## src/rtl/ram_arb_pkg.sv

```systemverilog
// Shared types and defaults for the two-port SRAM arbiter.
package ram_arb_pkg;

  typedef enum logic [1:0] {
    ST_IDLE  = 2'd0,
    ST_ISSUE = 2'd1,
    ST_WAIT  = 2'd2,
    ST_DONE  = 2'd3
  } state_t;

  localparam logic PORT_A = 1'b0;
  localparam logic PORT_B = 1'b1;

  localparam int ADDR_W_DEF  = 17;
  localparam int DATA_W_DEF  = 16;
  localparam int TIMEOUT_DEF = 15;
  localparam int CNT_W       = 8;

endpackage

```

## src/rtl/ram_arb_rr.sv

```systemverilog
// Two-way round-robin pick; a tie goes to the port that did not win last.
module ram_arb_rr
  import ram_arb_pkg::*;
(
  input  logic a_req,
  input  logic b_req,
  input  logic last_grant,
  output logic grant_valid,
  output logic grant_idx
);

  always_comb begin
    grant_valid = a_req | b_req;
    if (a_req && b_req) begin
      grant_idx = ~last_grant;
    end else if (b_req) begin
      grant_idx = PORT_B;
    end else begin
      grant_idx = PORT_A;
    end
  end

endmodule

```

## src/rtl/ram_arbiter.sv

```systemverilog
// Round-robin arbiter and access sequencer for the dual-SRAM front end.
// Every output is registered; a watchdog bounds each access to TIMEOUT wait cycles.
module ram_arbiter
  import ram_arb_pkg::*;
#(
  parameter int ADDR_W  = ADDR_W_DEF,
  parameter int DATA_W  = DATA_W_DEF,
  parameter int TIMEOUT = TIMEOUT_DEF
) (
  input  logic              clk,
  input  logic              rst,
  input  logic              a_req,
  input  logic              a_we,
  input  logic [ADDR_W-1:0] a_addr,
  input  logic [DATA_W-1:0] a_wdata,
  output logic              a_ack,
  output logic              a_err,
  input  logic              b_req,
  input  logic              b_we,
  input  logic [ADDR_W-1:0] b_addr,
  input  logic [DATA_W-1:0] b_wdata,
  output logic              b_ack,
  output logic              b_err,
  output logic [DATA_W-1:0] rdata,
  output logic              mem_en_n,
  output logic              mem_re,
  output logic              mem_we,
  output logic [ADDR_W-1:0] mem_addr,
  output logic [DATA_W-1:0] mem_wdata,
  input  logic              mem_done,
  input  logic [DATA_W-1:0] mem_rdata
);

  state_t             state_q, state_d;
  logic               last_grant;
  logic               cmd_idx;
  logic               cmd_we;
  logic [ADDR_W-1:0]  cmd_addr;
  logic [DATA_W-1:0]  cmd_wdata;
  logic [CNT_W-1:0]   cnt;
  logic               grant_valid, grant_idx;
  logic               latch, issue, cnt_inc, done_ok, done_to;

  ram_arb_rr u_rr (
    .a_req       (a_req),
    .b_req       (b_req),
    .last_grant  (last_grant),
    .grant_valid (grant_valid),
    .grant_idx   (grant_idx)
  );

  always_ff @(posedge clk or negedge rst) begin
    if (!rst) state_q <= ST_IDLE;
    else      state_q <= state_d;
  end

  always_comb begin
    state_d = state_q;
    latch   = 1'b0;
    issue   = 1'b0;
    cnt_inc = 1'b0;
    done_ok = 1'b0;
    done_to = 1'b0;
    case (state_q)
      ST_IDLE: begin
        if (grant_valid) begin
          latch   = 1'b1;
          state_d = ST_ISSUE;
        end
      end
      ST_ISSUE: begin
        issue   = 1'b1;
        state_d = ST_WAIT;
      end
      ST_WAIT: begin
        // A completion in the same cycle as the watchdog expiry still counts as success.
        if (mem_done) begin
          done_ok = 1'b1;
          state_d = ST_DONE;
        end else if (cnt == CNT_W'(TIMEOUT)) begin
          done_to = 1'b1;
          state_d = ST_DONE;
        end else begin
          cnt_inc = 1'b1;
        end
      end
      ST_DONE:  state_d = ST_IDLE;
      default:  state_d = ST_IDLE;
    endcase
  end

  always_ff @(posedge clk or negedge rst) begin
    if (!rst) begin
      last_grant <= PORT_B;
      cmd_idx    <= PORT_A;
      cmd_we     <= 1'b0;
      cmd_addr   <= '0;
      cmd_wdata  <= '0;
      cnt        <= '0;
      a_ack      <= 1'b0;
      a_err      <= 1'b0;
      b_ack      <= 1'b0;
      b_err      <= 1'b0;
      rdata      <= '0;
      mem_en_n   <= 1'b1;
      mem_re     <= 1'b0;
      mem_we     <= 1'b0;
      mem_addr   <= '0;
      mem_wdata  <= '0;
    end else begin
      a_ack <= 1'b0;
      a_err <= 1'b0;
      b_ack <= 1'b0;
      b_err <= 1'b0;
      if (latch) begin
        cmd_idx    <= grant_idx;
        last_grant <= grant_idx;
        if (grant_idx == PORT_B) begin
          cmd_we    <= b_we;
          cmd_addr  <= b_addr;
          cmd_wdata <= b_wdata;
        end else begin
          cmd_we    <= a_we;
          cmd_addr  <= a_addr;
          cmd_wdata <= a_wdata;
        end
      end
      if (issue) begin
        mem_en_n  <= 1'b0;
        mem_re    <= ~cmd_we;
        mem_we    <= cmd_we;
        mem_addr  <= cmd_addr;
        mem_wdata <= cmd_wdata;
        cnt       <= '0;
      end
      if (cnt_inc) cnt <= cnt + CNT_W'(1);
      if (done_ok || done_to) begin
        mem_en_n <= 1'b1;
        mem_re   <= 1'b0;
        mem_we   <= 1'b0;
        if (!cmd_we) rdata <= done_ok ? mem_rdata : '0;
        if (cmd_idx == PORT_B) begin
          b_ack <= 1'b1;
          b_err <= done_to;
        end else begin
          a_ack <= 1'b1;
          a_err <= done_to;
        end
      end
    end
  end

endmodule

```

## config.mk

```make
export PLATFORM = asap7
export DESIGN_NAME = ram_arbiter
export DESIGN_NICKNAME = d
export VERILOG_FILES = /design/src/rtl/ram_arb_pkg.sv /design/src/rtl/ram_arb_rr.sv /design/src/rtl/ram_arbiter.sv
export SDC_FILE = /design/constraint.sdc
export NUM_CORES = 1
export LEC_CHECK = 0
export BUFFER_PORTS_ARGS = -buffer_cell BUFx2_ASAP7_75t_R
export CORE_UTILIZATION = 54
export CORNER = TC
export CTS_CLUSTER_DIAMETER = 20
export DETAILED_ROUTE_END_ITERATION = 10
export PLACE_DENSITY = 0.82
export SYNTH_ARGS = -nofsm -noshare
export SYNTH_HDL_FRONTEND = slang
export SYNTH_HIERARCHICAL = 1
export SYNTH_MINIMUM_KEEP_SIZE = 0
export SYNTH_SLANG_ARGS = --single-unit
```

## constraint.sdc

```tcl
# times in ps, capacitances in fF
create_clock -name clk -period 280 [get_ports clk]
set_input_delay 28 -clock clk [delete_from_list [all_inputs] [get_ports clk]]
set_output_delay 28 -clock clk [all_outputs]
set_load 2 [all_outputs]
```

Word-level counts from Yosys, hierarchy flattened:

Cells that the tools add are included.

* register bits: 102
* input bits: 89
* output and inout bits: 56
* word-level logic and storage cells: 71

* $add $sub $neg: 1
* equality and inequality tests: 6
* muxes and demuxes: 37
* bitwise operators: 3
* reductions and logical operators: 7

Operators with widths (number)
* 2-to-1 mux 16 bit: 2
* 2-to-1 mux 1 bit: 28
* 2-to-1 mux 17 bit: 1
* 2-to-1 mux 8 bit: 2
* adder 8 x 1 -> 8 bit, second input constant: 1
* equality test 8 x 4 -> 1 bit, second input constant: 1
* one-hot mux 2 bit (4 select lines): 1
* 2-to-1 mux 2 bit: 3
* equality test 2 bit, second input constant: 2
* AND reduction 2 bit: 2
* nonzero test 2 bit: 2
* != test 3 bit, second input constant: 1
* equality test 2 x 1 -> 1 bit, second input constant: 1
* zero test 2 bit: 1
* != test 2 bit, second input constant: 1
* NOT 1 bit: 2
* logical AND 1 bit: 1
* logical OR 1 bit: 1
* bitwise OR 1 bit: 1

Longest topological paths before layout:

Gate-level depths: netlist (run 1).

* depth in word-level cells: 6
* mapped depth: 7
* gate-level depth less buffers: 5

Cells and area by module:

The synthesis (run 1) kept the hierarchy.

Modules (own cells, without submodules)
* ram_arbiter: times used 1, cells each 471, area an instance 70.013 um^2, sequential area each 38.666 um^2
* ram_arb_rr: times used 1, cells each 3, area an instance 0.262 um^2, sequential area each 0.000 um^2

Worst setup path before layout (run 1):

Ideal clock, no wire load.

* path type: flip-flop to flip-flop
* start point: register last_grant
* end point: register cmd_addr[0]
* setup time: 25.8 ps
* arrival: 225.5 ps
* required time: 254.2 ps
* path slack: 28.7 ps
* stages on the path, launching flop included: 8
* path buffers: 3
* clock period less this slack: 251.3 ps
* cell sequence: DFFASRHQNx1 > INVx1 > AOI21x1 > BUFx2 > BUFx2 > BUFx2 > OA211x2 > AOI21x1

* word-level cells in the longest chain between the ends: 3

Ends and longest elaborated chain
* start, declared: line ram_arbiter.sv:35 `logic last_grant;`
* start signal, assigned: line ram_arbiter.sv:117 `last_grant <= grant_idx;`
* NOT 1 bit: line ram_arb_rr.sv:15 `grant_idx = ~last_grant;`
* 2-to-1 mux 1 bit: line ram_arb_rr.sv:14 `if (a_req && b_req) begin`
* via grant_idx: line ram_arbiter.sv:41 `logic grant_valid, grant_idx;`
* 2-to-1 mux 17 bit: line ram_arbiter.sv:118 `if (grant_idx == PORT_B) begin`
* end signal, assigned: line ram_arbiter.sv:120 `cmd_addr <= b_addr;`
* end signal, assigned: line ram_arbiter.sv:124 `cmd_addr <= a_addr;`
* end, declared: line ram_arbiter.sv:38 `logic [ADDR_W-1:0] cmd_addr;`

The timed path passes the listed nets, and every way through them passes these cells.
A chain may end at the register's enable or synchronous reset.

Final worst setup path (run 1):

* start point: register cnt[5]
* end point: register rdata[6]

* word-level cells in the longest chain between the ends: 6

Ends and longest elaborated chain
* start, declared: line ram_arbiter.sv:40 `logic [CNT_W-1:0] cnt;`
* start signal, assigned: line ram_arbiter.sv:136 `if (cnt_inc) cnt <= cnt + CNT_W'(1);`
* equality test 8 x 4 -> 1 bit: line ram_arbiter.sv:80 `end else if (cnt == CNT_W'(TIMEOUT)) begin`
* 2-to-1 mux 1 bit: line ram_arbiter.sv:80
* 2-to-1 mux 1 bit: line ram_arbiter.sv:77 `if (mem_done) begin`
* 2-to-1 mux 1 bit: line ram_arbiter.sv:64 `case (state_q)`
* logical OR 1 bit: line ram_arbiter.sv:137 `if (done_ok || done_to) begin`
* AND reduction 2 bit (no line)
* end signal, assigned: line ram_arbiter.sv:141 `if (!cmd_we) rdata <= done_ok ? mem_rdata : '0;`
* end, declared: line ram_arbiter.sv:24 `output logic [DATA_W-1:0] rdata,`

No other way between the ends.

==> results by group, run 1 <==
Run status
  • Status: finished clean

Global routing
  • Vias in the first global route: roughly 5300
  • First-pass GRT wire length: between 2000 and 3000 um
  • Total GRT Usage: around 11%
  • Maximum number of pins on one net before global-route repair: 70
  • GRT Residual Overflow: 0

Timing
  • Unrepaired setup endpoints after global routing: no
  • Final-report max-slew violation count: 0
  • Final Cycle Share: a little over nine tenths
  • Setup TNS: 0 ps
  • Clk_skew: about 4.4 ps
  • Hold_ws: roughly 3.0 ps
  • Hold Vio Cnt, Final: 0
  • Final worst slack: 15.2 ps
  • Min Clock Period, post-route: roughly 260 ps
  • Slew of the pin with the lowest slew margin: approximately 160 ps
  • Setup violators final: 0
  • Peak Freq: between 3000 and 4000 MHz
  • Max-Slew Margin vs Limit: approximately half

Clock tree
  • CTS max path bufs: 2
  • CTS tree: done
  • Number of gates resized after CTS: 0
  • Worst-Skew Late Latency: about 65 ps
  • CTS Buf Count: 9
  • Cts-stage hold buffer count: 103
  • Root buffer cell: BUFx4
  • H-tree depth: 3
  • CTS sink count: 102
  • Reg clk slew, reported paths: roughly 27 ps
  • Post CTS Setup Buffer Count: 0

Die
  • Core Footprint: roughly 130 um2
  • Die height: about 13 um
  • Die span in x: 13.4 um
  • IO Count: around 150
  • Die ar.: approximately 180 um2
  • FP Rows: approximately 40
  • Initial core utilization: around 56%

Synthesis
  • Sequential share of the synthesized area: about 55%
  • Area share of the largest cell type after synthesis: a little under three fifths
  • Share of flip-flops with an asynchronous set or reset: 100%
  • Cell count after synthesis: 474
  • Synth Cell Area: between 70 and 80 um2
  • Synthesis Warnings: 33
  • Count leader, synth: INVx1
  • Top cells by area, synth: DFFASRHQNx1 (55%), NAND2x1 (8.7%), INVx1 (6.4%), AOI21x1 (6.1%), OA211x2 (6.0%)
  • Synth cell count leaders: INVx1 (103), DFFASRHQNx1 (102), NAND2x1 (70), AOI21x1 (37)
  • #FFs+latches synth: just over 100
  • Top_reg_cell synth: DFFASRHQNx1
  • Avg Synthesized Cell Area: ~0.15 um2
  • Post-synth top area cell: DFFASRHQNx1
  • Yosys cell types: 29

Routing
  • Via density: between 6 and 7
  • Drt drc: 0
  • M2 wire length: around 500 um
  • WL/cell: between 1.5 and 2 um
  • M3 WL: around 760 um
  • Via count: 5649
  • Routed M4 length: roughly 210 um
  • Initial drt markers: roughly 150
  • DR pass1 iterations: 4
  • Routed Antenna Nets: 0
  • Total Wirelength: around 1500 um

Power and ir drop
  • Worst vdd ir: between 5000 and 6000 uV
  • Power density over cell area: ~20000 mW/mm2
  • Pwr Total: about 0.0020 W
  • Static Leak: between 60 and 70 nW

Critical path
  • CP Capture Type: flip-flop
  • CP startpoint kind: flip-flop
  • Crit Path Max Fanout: 16
  • Worst Path Required: roughly 340 ps
  • Worst Path Class, Setup: reg2reg
  • Critical Path AT: ~320 ps

Placement
  • Routability Congestion: 0.569
  • Buffers on Ports: roughly 140
  • Hpwl dp: 1060 um
  • Place WS: roughly 26 ps

Min path
  • Hold WC Path Type: in2reg

Cells and area
  • Antenna cell count: 0
  • Nets: ~900
  • Area delta synth->final: 37.2%
  • Share of cells above drive strength 1: a little over two fifths

Flow run
  • Maxcap violations: 0
[layout by cell type (no fill, tap or decap), types with 2 or more instances in the layout]
cell type    instances
BUFx2              247
INVx1              103
DFFASRHQNx1        102
TIEHIx1            102
NAND2x1             70
AOI21x1             37
OA21x2              36
OA211x2             36
AO32x1              19
BUFx4                9
BUFx3                9
AND3x1               7
AO21x1               6
AND2x2               5
BUFx6f               5
OR3x1                3
NOR2x1               3
OR2x2                3
OAI21x1              3
BUFx10               3
OR4x1                2
[per-stage QoR]
| stage | cells | util (%) | cell area [um2] |
|---|---|---|---|
| after global routing | 906 | 76.8 | 96.4 |
| after detailed placement | 788 | 69.5 | 87.2 |
| after global placement | 788 | 69.5 | 87.2 |
| after CTS | 906 | 76.8 | 96.4 |
| final | 906 | 76.8 | 96.4 |
| after floorplan | 575 | - | 74.7 |
[report_power, final]
group          internal [W]  switching [W]  total [W]
Combinational      0.000443       0.000466   0.000909
Clock              0.000107       0.000136   0.000243
Sequential         0.000698       0.000116   0.000814
[final cells by class]
type / instances / area (um2)
sequential: 102 / 38.7
fill: 555 / 29.1
multi-input combinational: 240 / 25.0
timing repair buffer: 261 / 19.7
inverter: 104 / 4.56
tie: 102 / 4.46
tap: 82 / 2.39
clock buffer: 13 / 1.57
clock inverter: 2 / 0.160
[worst paths after layout]
kind,startpoint,endpoint,slack [ps],depth (start not counted)
setup / recovery,cnt[5]$_DFFE_PN0P_,rdata[6]$_DFFE_PN0P_,15,4
hold / removal,b_we,cmd_we$_DFFE_PN0P_,3,4
setup reg to reg,cnt[5]$_DFFE_PN0P_,rdata[6]$_DFFE_PN0P_,15,4
hold reg to reg,last_grant$_DFFE_PN1P_,last_grant$_DFFE_PN1P_,56,1
max in group asynchronous,rst,mem_wdata[9]$_DFFE_PN0P_,173,5
min in group asynchronous,rst,mem_en_n$_DFFE_PN1P_,6,4
[worst max-delay path: stages (launching register included)]
cell and delay (ps):
DFFASRHQNx1 74, AND4x2 47, AND5x2 50, OAI21x1 37, AO32x1 48
[sequential cells by signal, indices dropped and copies added (netlist names), 2 cells and up]
signal,cells
state_q,2
cmd_addr,17
cmd_wdata,16
mem_addr,17
cnt,8
rdata,16
mem_wdata,16
[per-layer routing]
metal	global-route usage, %	up-vias	share of wire, %
M1	-	2123	-
M2	23.5	2995	33
M3	21.8	461	49
M4	3.92	70	14
M5	4.35	0	4.4
M6	0	0	0
M7	0	-	0
[cells by family (layout without fill, tap and decap cells)]
logic type / Yosys count / after routing / share of synthesized area, %
and+or+nand+nor: 99 / 99 / 12.9
DFF: 102 / 102 / 55.0
AOI/OAI and AO/OA: 139 / 139 / 22.2
buffers and inverters: 131 / 380 / 9.40
xor gates and xnor gates: 2 / 2 / 0.456
other: 1 / 102 / 0.0622
(Power assumes the default switching activity.)
==> run 2, diff against run 1 <==
--- a/config.mk
+++ b/config.mk
@@ -6,11 +6,12 @@
 export NUM_CORES = 1
 export LEC_CHECK = 0
 export BUFFER_PORTS_ARGS = -buffer_cell BUFx2_ASAP7_75t_R
-export CORE_UTILIZATION = 54
+export CORE_UTILIZATION = 58
 export CORNER = TC
 export CTS_CLUSTER_DIAMETER = 20
 export DETAILED_ROUTE_END_ITERATION = 10
-export PLACE_DENSITY = 0.82
+export PLACE_DENSITY = 0.87
+export RECOVER_POWER = 50
 export SYNTH_ARGS = -nofsm -noshare
 export SYNTH_HDL_FRONTEND = slang
 export SYNTH_HIERARCHICAL = 1
==> constraint.sdc (replaced) <==
# times in ps, capacitances in fF
create_clock -name clk -period 340 [get_ports clk]
set_input_delay 34 -clock clk [delete_from_list [all_inputs] [get_ports clk]]
set_output_delay 34 -clock clk [all_outputs]
set_load 2 [all_outputs]
==> run 2 against run 1 <==
Compared with the run above:
- die area is 5.9% lower
- cell count is 9.8% lower
- critical endpoint is now rdata[5]$_DFFE_PN0P_
- sequential share of layout area is 3.0 points higher
- wire length is 9.3% lower
- first-iteration DRC count is 24% higher
- clock skew is 0.13 ps higher
- global-route usage is 0.33 points lower
- count of clock-buffer cells in the layout is 2 higher
- via count is 7.9% lower
- sequential power is 18% lower
==> results by group, run 2 (same netlist as run 1, synthesis figures left out) <==
Min path
  • Hold WC Path Type: in2reg
  • Worst Hold Launch: a_wdata[10]
  • Worst Hold End: cmd_wdata[10]$_DFFE_PN0P_
  • Hold depth: 4

Clock tree
  • Post CTS Setup Buffer Count: 0
  • CTS max path bufs: 2
  • Root buffer cell: BUFx4
  • H-tree depth: 3
  • CTS sink count: 102
  • CTS Buf Count: 9
  • Reg clk slew, reported paths: 27 ps
  • Worst-Skew Late Latency: around 65 ps
  • CTS tree: done

Power and ir drop
  • Net switching power: around 0.00057 W
  • Power density over cell area: ~17000 mW/mm2
  • Worst vdd ir: 9160 uV
  • Int Pwr: 0.000988 W
  • Combinational cell fraction of total power: 44.2%
  • Clock power share: between 10% and 20%
  • Sequential power share: a little over two fifths
  • Static Leak: 58.5 nW
  • Switch share: a little over a third

Critical path
  • CP startpoint kind: flip-flop
  • R2R Setup Slk: 60 ps
  • R2r worst-path depth: 4
  • CP bufs+invs: 1
  • Slowest-stage cell, CP: DFFASRHQNx1
  • Crit Path Max Fanout: 17
  • CP Capture Type: flip-flop
  • Worst Path Required: roughly 400 ps
  • CP max stage delay: 80 ps
  • Cell-by-cell trace of the critical path: INVx1, AND3x2, OAI21x1, AO32x1
  • R2r startpoint: state_q[1]$_DFFE_PN0P_
  • Critical Path AT: approximately 340 ps
  • Delay-heaviest family, CP: compound AO/OA/AOI/OAI gates
  • Reg2reg end: rdata[5]$_DFFE_PN0P_
  • Worst Path Class, Setup: reg2reg

Global routing
  • GRT Residual Overflow: 0
  • Busiest grt layer: M2
  • GR M4 Demand/Resource: slightly below 5%
  • Total GRT Usage: about a tenth
  • GR Util M2: 23.2%
  • Maximum number of pins on one net before global-route repair: 45
  • First-pass GRT wire length: about 2300 um
  • GR Layer Usage M3: 20.3%
  • Vias in the first global route: between 4000 and 5000

Die
  • Die height: between 10 and 15 um
  • FP Rows: 40
  • Core Footprint: 118 um2
  • IO Count: around 150
  • Initial core utilization: approximately 60%
  • Die span in x: 13.0 um
  • Die ar.: between 150 and 200 um2

Cells and area
  • Most common cell after layout, fill and taps aside: BUFx2
  • Fin area: about 90 um2
  • Antenna cell count: 0
  • Nets: 822
  • Largest registers: cmd_addr x17, mem_addr x17
  • Share of cells above drive strength 1: about 37%
  • Area delta synth->final: 27.6%
  • Most frequent cells in the layout: BUFx2 (169), INVx1 (103), DFFASRHQNx1 (102), TIEHIx1 (102), NAND2x1 (70)

Timing
  • Clk_skew: around 4.6 ps
  • Max-Slew Margin vs Limit: 39.6%
  • Setup violators final: 0
  • Unrepaired setup endpoints after global routing: no
  • Final Cycle Share: approximately 80%
  • Peak Freq: 3570 MHz
  • Slew of the pin with the lowest slew margin: around 190 ps
  • Hold Vio Cnt, Final: 0
  • Setup TNS: 0 ps
  • Final-report max-slew violation count: 0
  • Min Clock Period, post-route: approximately 280 ps

Routing
  • Via density: between 6 and 7
  • Initial drt markers: about 190
  • WL/cell: about 1.7 um
  • Via count: ~5200
  • DR pass1 iterations: 4
  • Total Wirelength: 1400 um
  • Drt drc: 0
  • Routed Antenna Nets: 0

Flow run
  • Maxcap violations: 0

Run status
  • Status: finished clean

Placement
  • Buffers on Ports: 144
  • Routability Congestion: 0.543
  • Area post-placement: 86.5 um2
  • Hpwl dp: between 1000 and 1500 um
## run 2: changes by cell type in the layout (fill, tap and decap cells not counted), sizes merged
cell,change
INV,-2
BUF,-85
## run 2: final cells by class
type                       instances  area, um2
multi-input combinational        240       25.0
tie                              102       4.46
tap                               80       2.33
inverter                         104       4.56
sequential                       102       38.7
fill                             573       28.7
clock buffer                      15       1.76
timing repair buffer             174       12.9
## run 2: power groups by stage
stage | sequential (W) | clock, W | combinational (W)
after floorplan | 0.000669 | 0 | 0.000525
after global placement | 0.000679 | 0 | 0.000672
after detailed placement | 0.000682 | 0 | 0.000685
after CTS | 0.000671 | 0.000200 | 0.000689
after global routing | 0.000681 | 0.000210 | 0.000725
final | 0.000671 | 0.000198 | 0.000688
## run 2: per-stage QoR
step / hold WS, ps / worst slack [ps] / power (W) / util, % / instances
after global routing: 0.850 / 52.2 / 0.00162 / 75.7 / 817
after floorplan: 7.33 / 88.7 / 0.00119 / - / 575
after CTS: 0.0344 / 65.5 / 0.00156 / 75.6 / 813
after detailed placement: 57.2 / 70.7 / 0.00137 / 73.0 / 781
final: 3.29 / 60.1 / 0.00156 / 75.7 / 817
after global placement: 56.4 / 83.5 / 0.00135 / 73.0 / 781
## run 2: what timing repair did
item / 4_1_cts / 5_1_grt
hold endpoints to repair: 56 / 3
gates resized for setup: 0 / 0
hold buffers: 17 / 4
## run 2: routing by layer
| layer | wire (um) | share of wire (%) |
|---|---|---|
| M2 | 450 | 32 |
| M3 | 671 | 48 |
| M4 | 223 | 16 |
| M5 | 56 | 4.0 |
| M6 | 0 | 0 |
| M7 | 0 | 0 |
## run 2: how the worst max path moves through the flow
stage	startpoint	slack, ps	cells after the start	endpoint
floorplan	last_grant$_DFFE_PN1P_	89	7	cmd_addr[0]$_DFFE_PN0P_
detailed placement	state_q[1]$_DFFE_PN0P_	71	4	rdata[5]$_DFFE_PN0P_
CTS	state_q[1]$_DFFE_PN0P_	66	4	rdata[5]$_DFFE_PN0P_
global placement	state_q[1]$_DFFE_PN0P_	83	4	rdata[10]$_DFFE_PN0P_
global route	state_q[1]$_DFFE_PN0P_	52	4	rdata[5]$_DFFE_PN0P_
finish	state_q[1]$_DFFE_PN0P_	60	4	rdata[5]$_DFFE_PN0P_
## run 2: worst register-to-register path, delay by kind of cell, from the launching register on
family / cells / stage delay [ps]
AO/OA/AOI/OAI: 2 / 105
buffers and inverters: 1 / 32
flip-flops: 1 / 80
AND/OR/NAND/NOR: 1 / 58
==> run 3, diff against run 2 <==
--- a/config.mk
+++ b/config.mk
@@ -6,11 +6,11 @@
 export NUM_CORES = 1
 export LEC_CHECK = 0
 export BUFFER_PORTS_ARGS = -buffer_cell BUFx2_ASAP7_75t_R
-export CORE_UTILIZATION = 58
+export CORE_UTILIZATION = 54
 export CORNER = TC
 export CTS_CLUSTER_DIAMETER = 20
 export DETAILED_ROUTE_END_ITERATION = 10
-export PLACE_DENSITY = 0.87
+export PLACE_DENSITY = 0.82
 export RECOVER_POWER = 50
 export SYNTH_ARGS = -nofsm -noshare
 export SYNTH_HDL_FRONTEND = slang
==> constraint.sdc (replaced) <==
# times in ps, capacitances in fF
create_clock -name clk -period 275 [get_ports clk]
set_input_delay 27.5 -clock clk [delete_from_list [all_inputs] [get_ports clk]]
set_output_delay 27.5 -clock clk [all_outputs]
set_load 2 [all_outputs]
==> run 3 against run 2 <==
Compared with the run above:
- cell area increased by 7.2%
- register-to-register slack lost 48 ps
- total power rose by 28%
==> results by group, run 3 (same netlist as run 1, synthesis figures left out) <==
Run status
  • Status: finished clean

Die
  • Die height: between 10 and 15 um
  • Die ar.: about 180 um2
  • FP Rows: 41
  • Die span in x: between 10 and 15 um
  • IO Count: 145
  • Core Footprint: 126 um2
  • Initial core utilization: between 50 and 60%

Routing
  • Drt drc: 0
  • DR pass1 iterations: 4
  • Via count: 5604
  • Total Wirelength: about 1500 um
  • Via density: roughly 6.2
  • Initial drt markers: approximately 210
  • WL/cell: 1.70 um
  • Routed Antenna Nets: 0

Critical path
  • Worst Path Required: about 330 ps
  • Cell-by-cell trace of the critical path: AND4x2, AND5x2, OAI21x1, AO32x1
  • Crit. Startpoint: cnt[7]$_DFFE_PN0P_
  • CP max stage delay: around 69 ps
  • Worst Path Class, Setup: reg2reg
  • R2r startpoint: cnt[7]$_DFFE_PN0P_
  • Slowest-stage cell, CP: DFFASRHQNx1
  • Critical Path AT: ~320 ps
  • CP Capture Type: flip-flop
  • CP startpoint kind: flip-flop
  • Crit Path Max Fanout: 16

Global routing
  • GRT Residual Overflow: 0
  • Maximum number of pins on one net before global-route repair: 40
  • Vias in the first global route: ~5200
  • First-pass GRT wire length: between 2000 and 2500 um
  • Total GRT Usage: about 10%

Timing
  • Hold Vio Cnt, Final: 0
  • Min Clock Period, post-route: between 200 and 300 ps
  • Peak Freq: 3800 MHz
  • Hold_ws: about 2.2 ps
  • Max-Slew Margin vs Limit: 48.4%
  • Final Cycle Share: between 90% and 100%
  • Slew of the pin with the lowest slew margin: approximately 170 ps
  • Unrepaired setup endpoints after global routing: no
  • Setup TNS: 0 ps
  • Setup violators final: 0
  • Final-report max-slew violation count: 0
  • Clk_skew: ~4.5 ps

Cells and area
  • Share of cells above drive strength 1: approximately 44%
  • Nets: 906
  • Antenna cell count: 0
  • Fin area: roughly 96 um2
  • FILL cells: just under 600
  • Most frequent cells in the layout: BUFx2 (248), INVx1 (103), DFFASRHQNx1 (102), TIEHIx1 (102), NAND2x1 (70)
  • Area delta synth->final: 36.7%
  • Fin cells: approximately 900
  • Most common cell after layout, fill and taps aside: BUFx2
  • Final core occ: approximately 77%
  • Largest registers: cmd_addr x17, mem_addr x17

Clock tree
  • CTS sink count: 102
  • CTS tree: done
  • Worst-Skew Late Latency: around 64 ps
  • Reg clk slew, reported paths: 27 ps
  • Post CTS Setup Buffer Count: 0
  • Cts-stage hold buffer count: 91
  • Root buffer cell: BUFx4
  • CTS max path bufs: 2
  • H-tree depth: 3
  • CTS Buf Count: 9
  • Number of gates resized after CTS: 0

Placement
  • Number of cells after detailed placement: slightly below 800
  • Area post-placement: between 80 and 90 um2
  • Hpwl dp: approximately 1100 um
  • Routability Congestion: 0.554
  • Buffers on Ports: between 100 and 150

Power and ir drop
  • Int Pwr: approximately 0.0013 W
  • Net switching power: just over 0.0007 W
  • Worst vdd ir: 6000 uV
  • Sequential power share: between 40% and 50%
  • Combinational cell fraction of total power: between 40% and 50%
  • Power density over cell area: 20700 mW/mm2
  • Switch share: around 36%
  • Static Leak: around 66 nW
  • Clock power share: a little under an eighth

Min path
  • Hold WC Path Type: in2reg
  • Worst Hold Launch: b_addr[9]

Flow run
  • Maxcap violations: 0
run 3: cell types whose count changed in the layout (fill, tap and decap cells not counted):
cell    change
BUFx3       -1
BUFx10      +1
BUFx6f      +7
BUFx8       -3
BUFx2      +79
run 3: final cells by class:
cell class                 count  area (um2)  area share [%]
sequential                   102        38.7            40.2
multi-input combinational    240        25.0            26.0
timing repair buffer         258        19.4            20.2
inverter                     104        4.56            4.75
tie                          102        4.46            4.64
tap                           82        2.39            2.49
clock buffer                  14        1.65            1.71
run 3: final timing paths:
kind,to,cells after the start,slack [ps]
worst max register to register,rdata[10]$_DFFE_PN0P_,4,12
worst min-delay path,cmd_addr[9]$_DFFE_PN0P_,4,2
min in group asynchronous,cmd_addr[13]$_DFFE_PN0P_,3,16
worst min register to register,last_grant$_DFFE_PN1P_,1,57
max in group asynchronous,rdata[14]$_DFFE_PN0P_,4,140
worst max-delay path,rdata[10]$_DFFE_PN0P_,4,12
run 3: per-stage QoR:
step                      setup WS, ps  total power, W
after global placement            29.5         0.00168
after global routing              8.95         0.00206
final                             11.9         0.00199
after detailed placement          24.0         0.00170
after CTS                         17.3         0.00199
after floorplan                   23.7         0.00148
run 3: layer usage:
metal  up-vias  global-route usage, %  wire length, um
M4          71                   3.86              192
M7           -                      0                0
M2        2991                   21.7              504
M1        2116                      -                -
M3         424                   21.5              773
M5           2                   3.59               59
M6           0                      0                0
run 3: worst max-delay path: cells and delay by family (launching register included):
family	cells	cell delay, ps
compound gates	2	89
flops	1	69
simple gates	2	96
run 3: power by group through the flow:
stage / clock (W) / combinational [W] / sequential [W]
after floorplan: 0 / 0.000649 / 0.000828
after global placement: 0 / 0.000846 / 0.000839
after detailed placement: 0 / 0.000861 / 0.000844
after CTS: 0.000242 / 0.000917 / 0.000829
after global routing: 0.000254 / 0.000965 / 0.000840
final: 0.000239 / 0.000920 / 0.000829
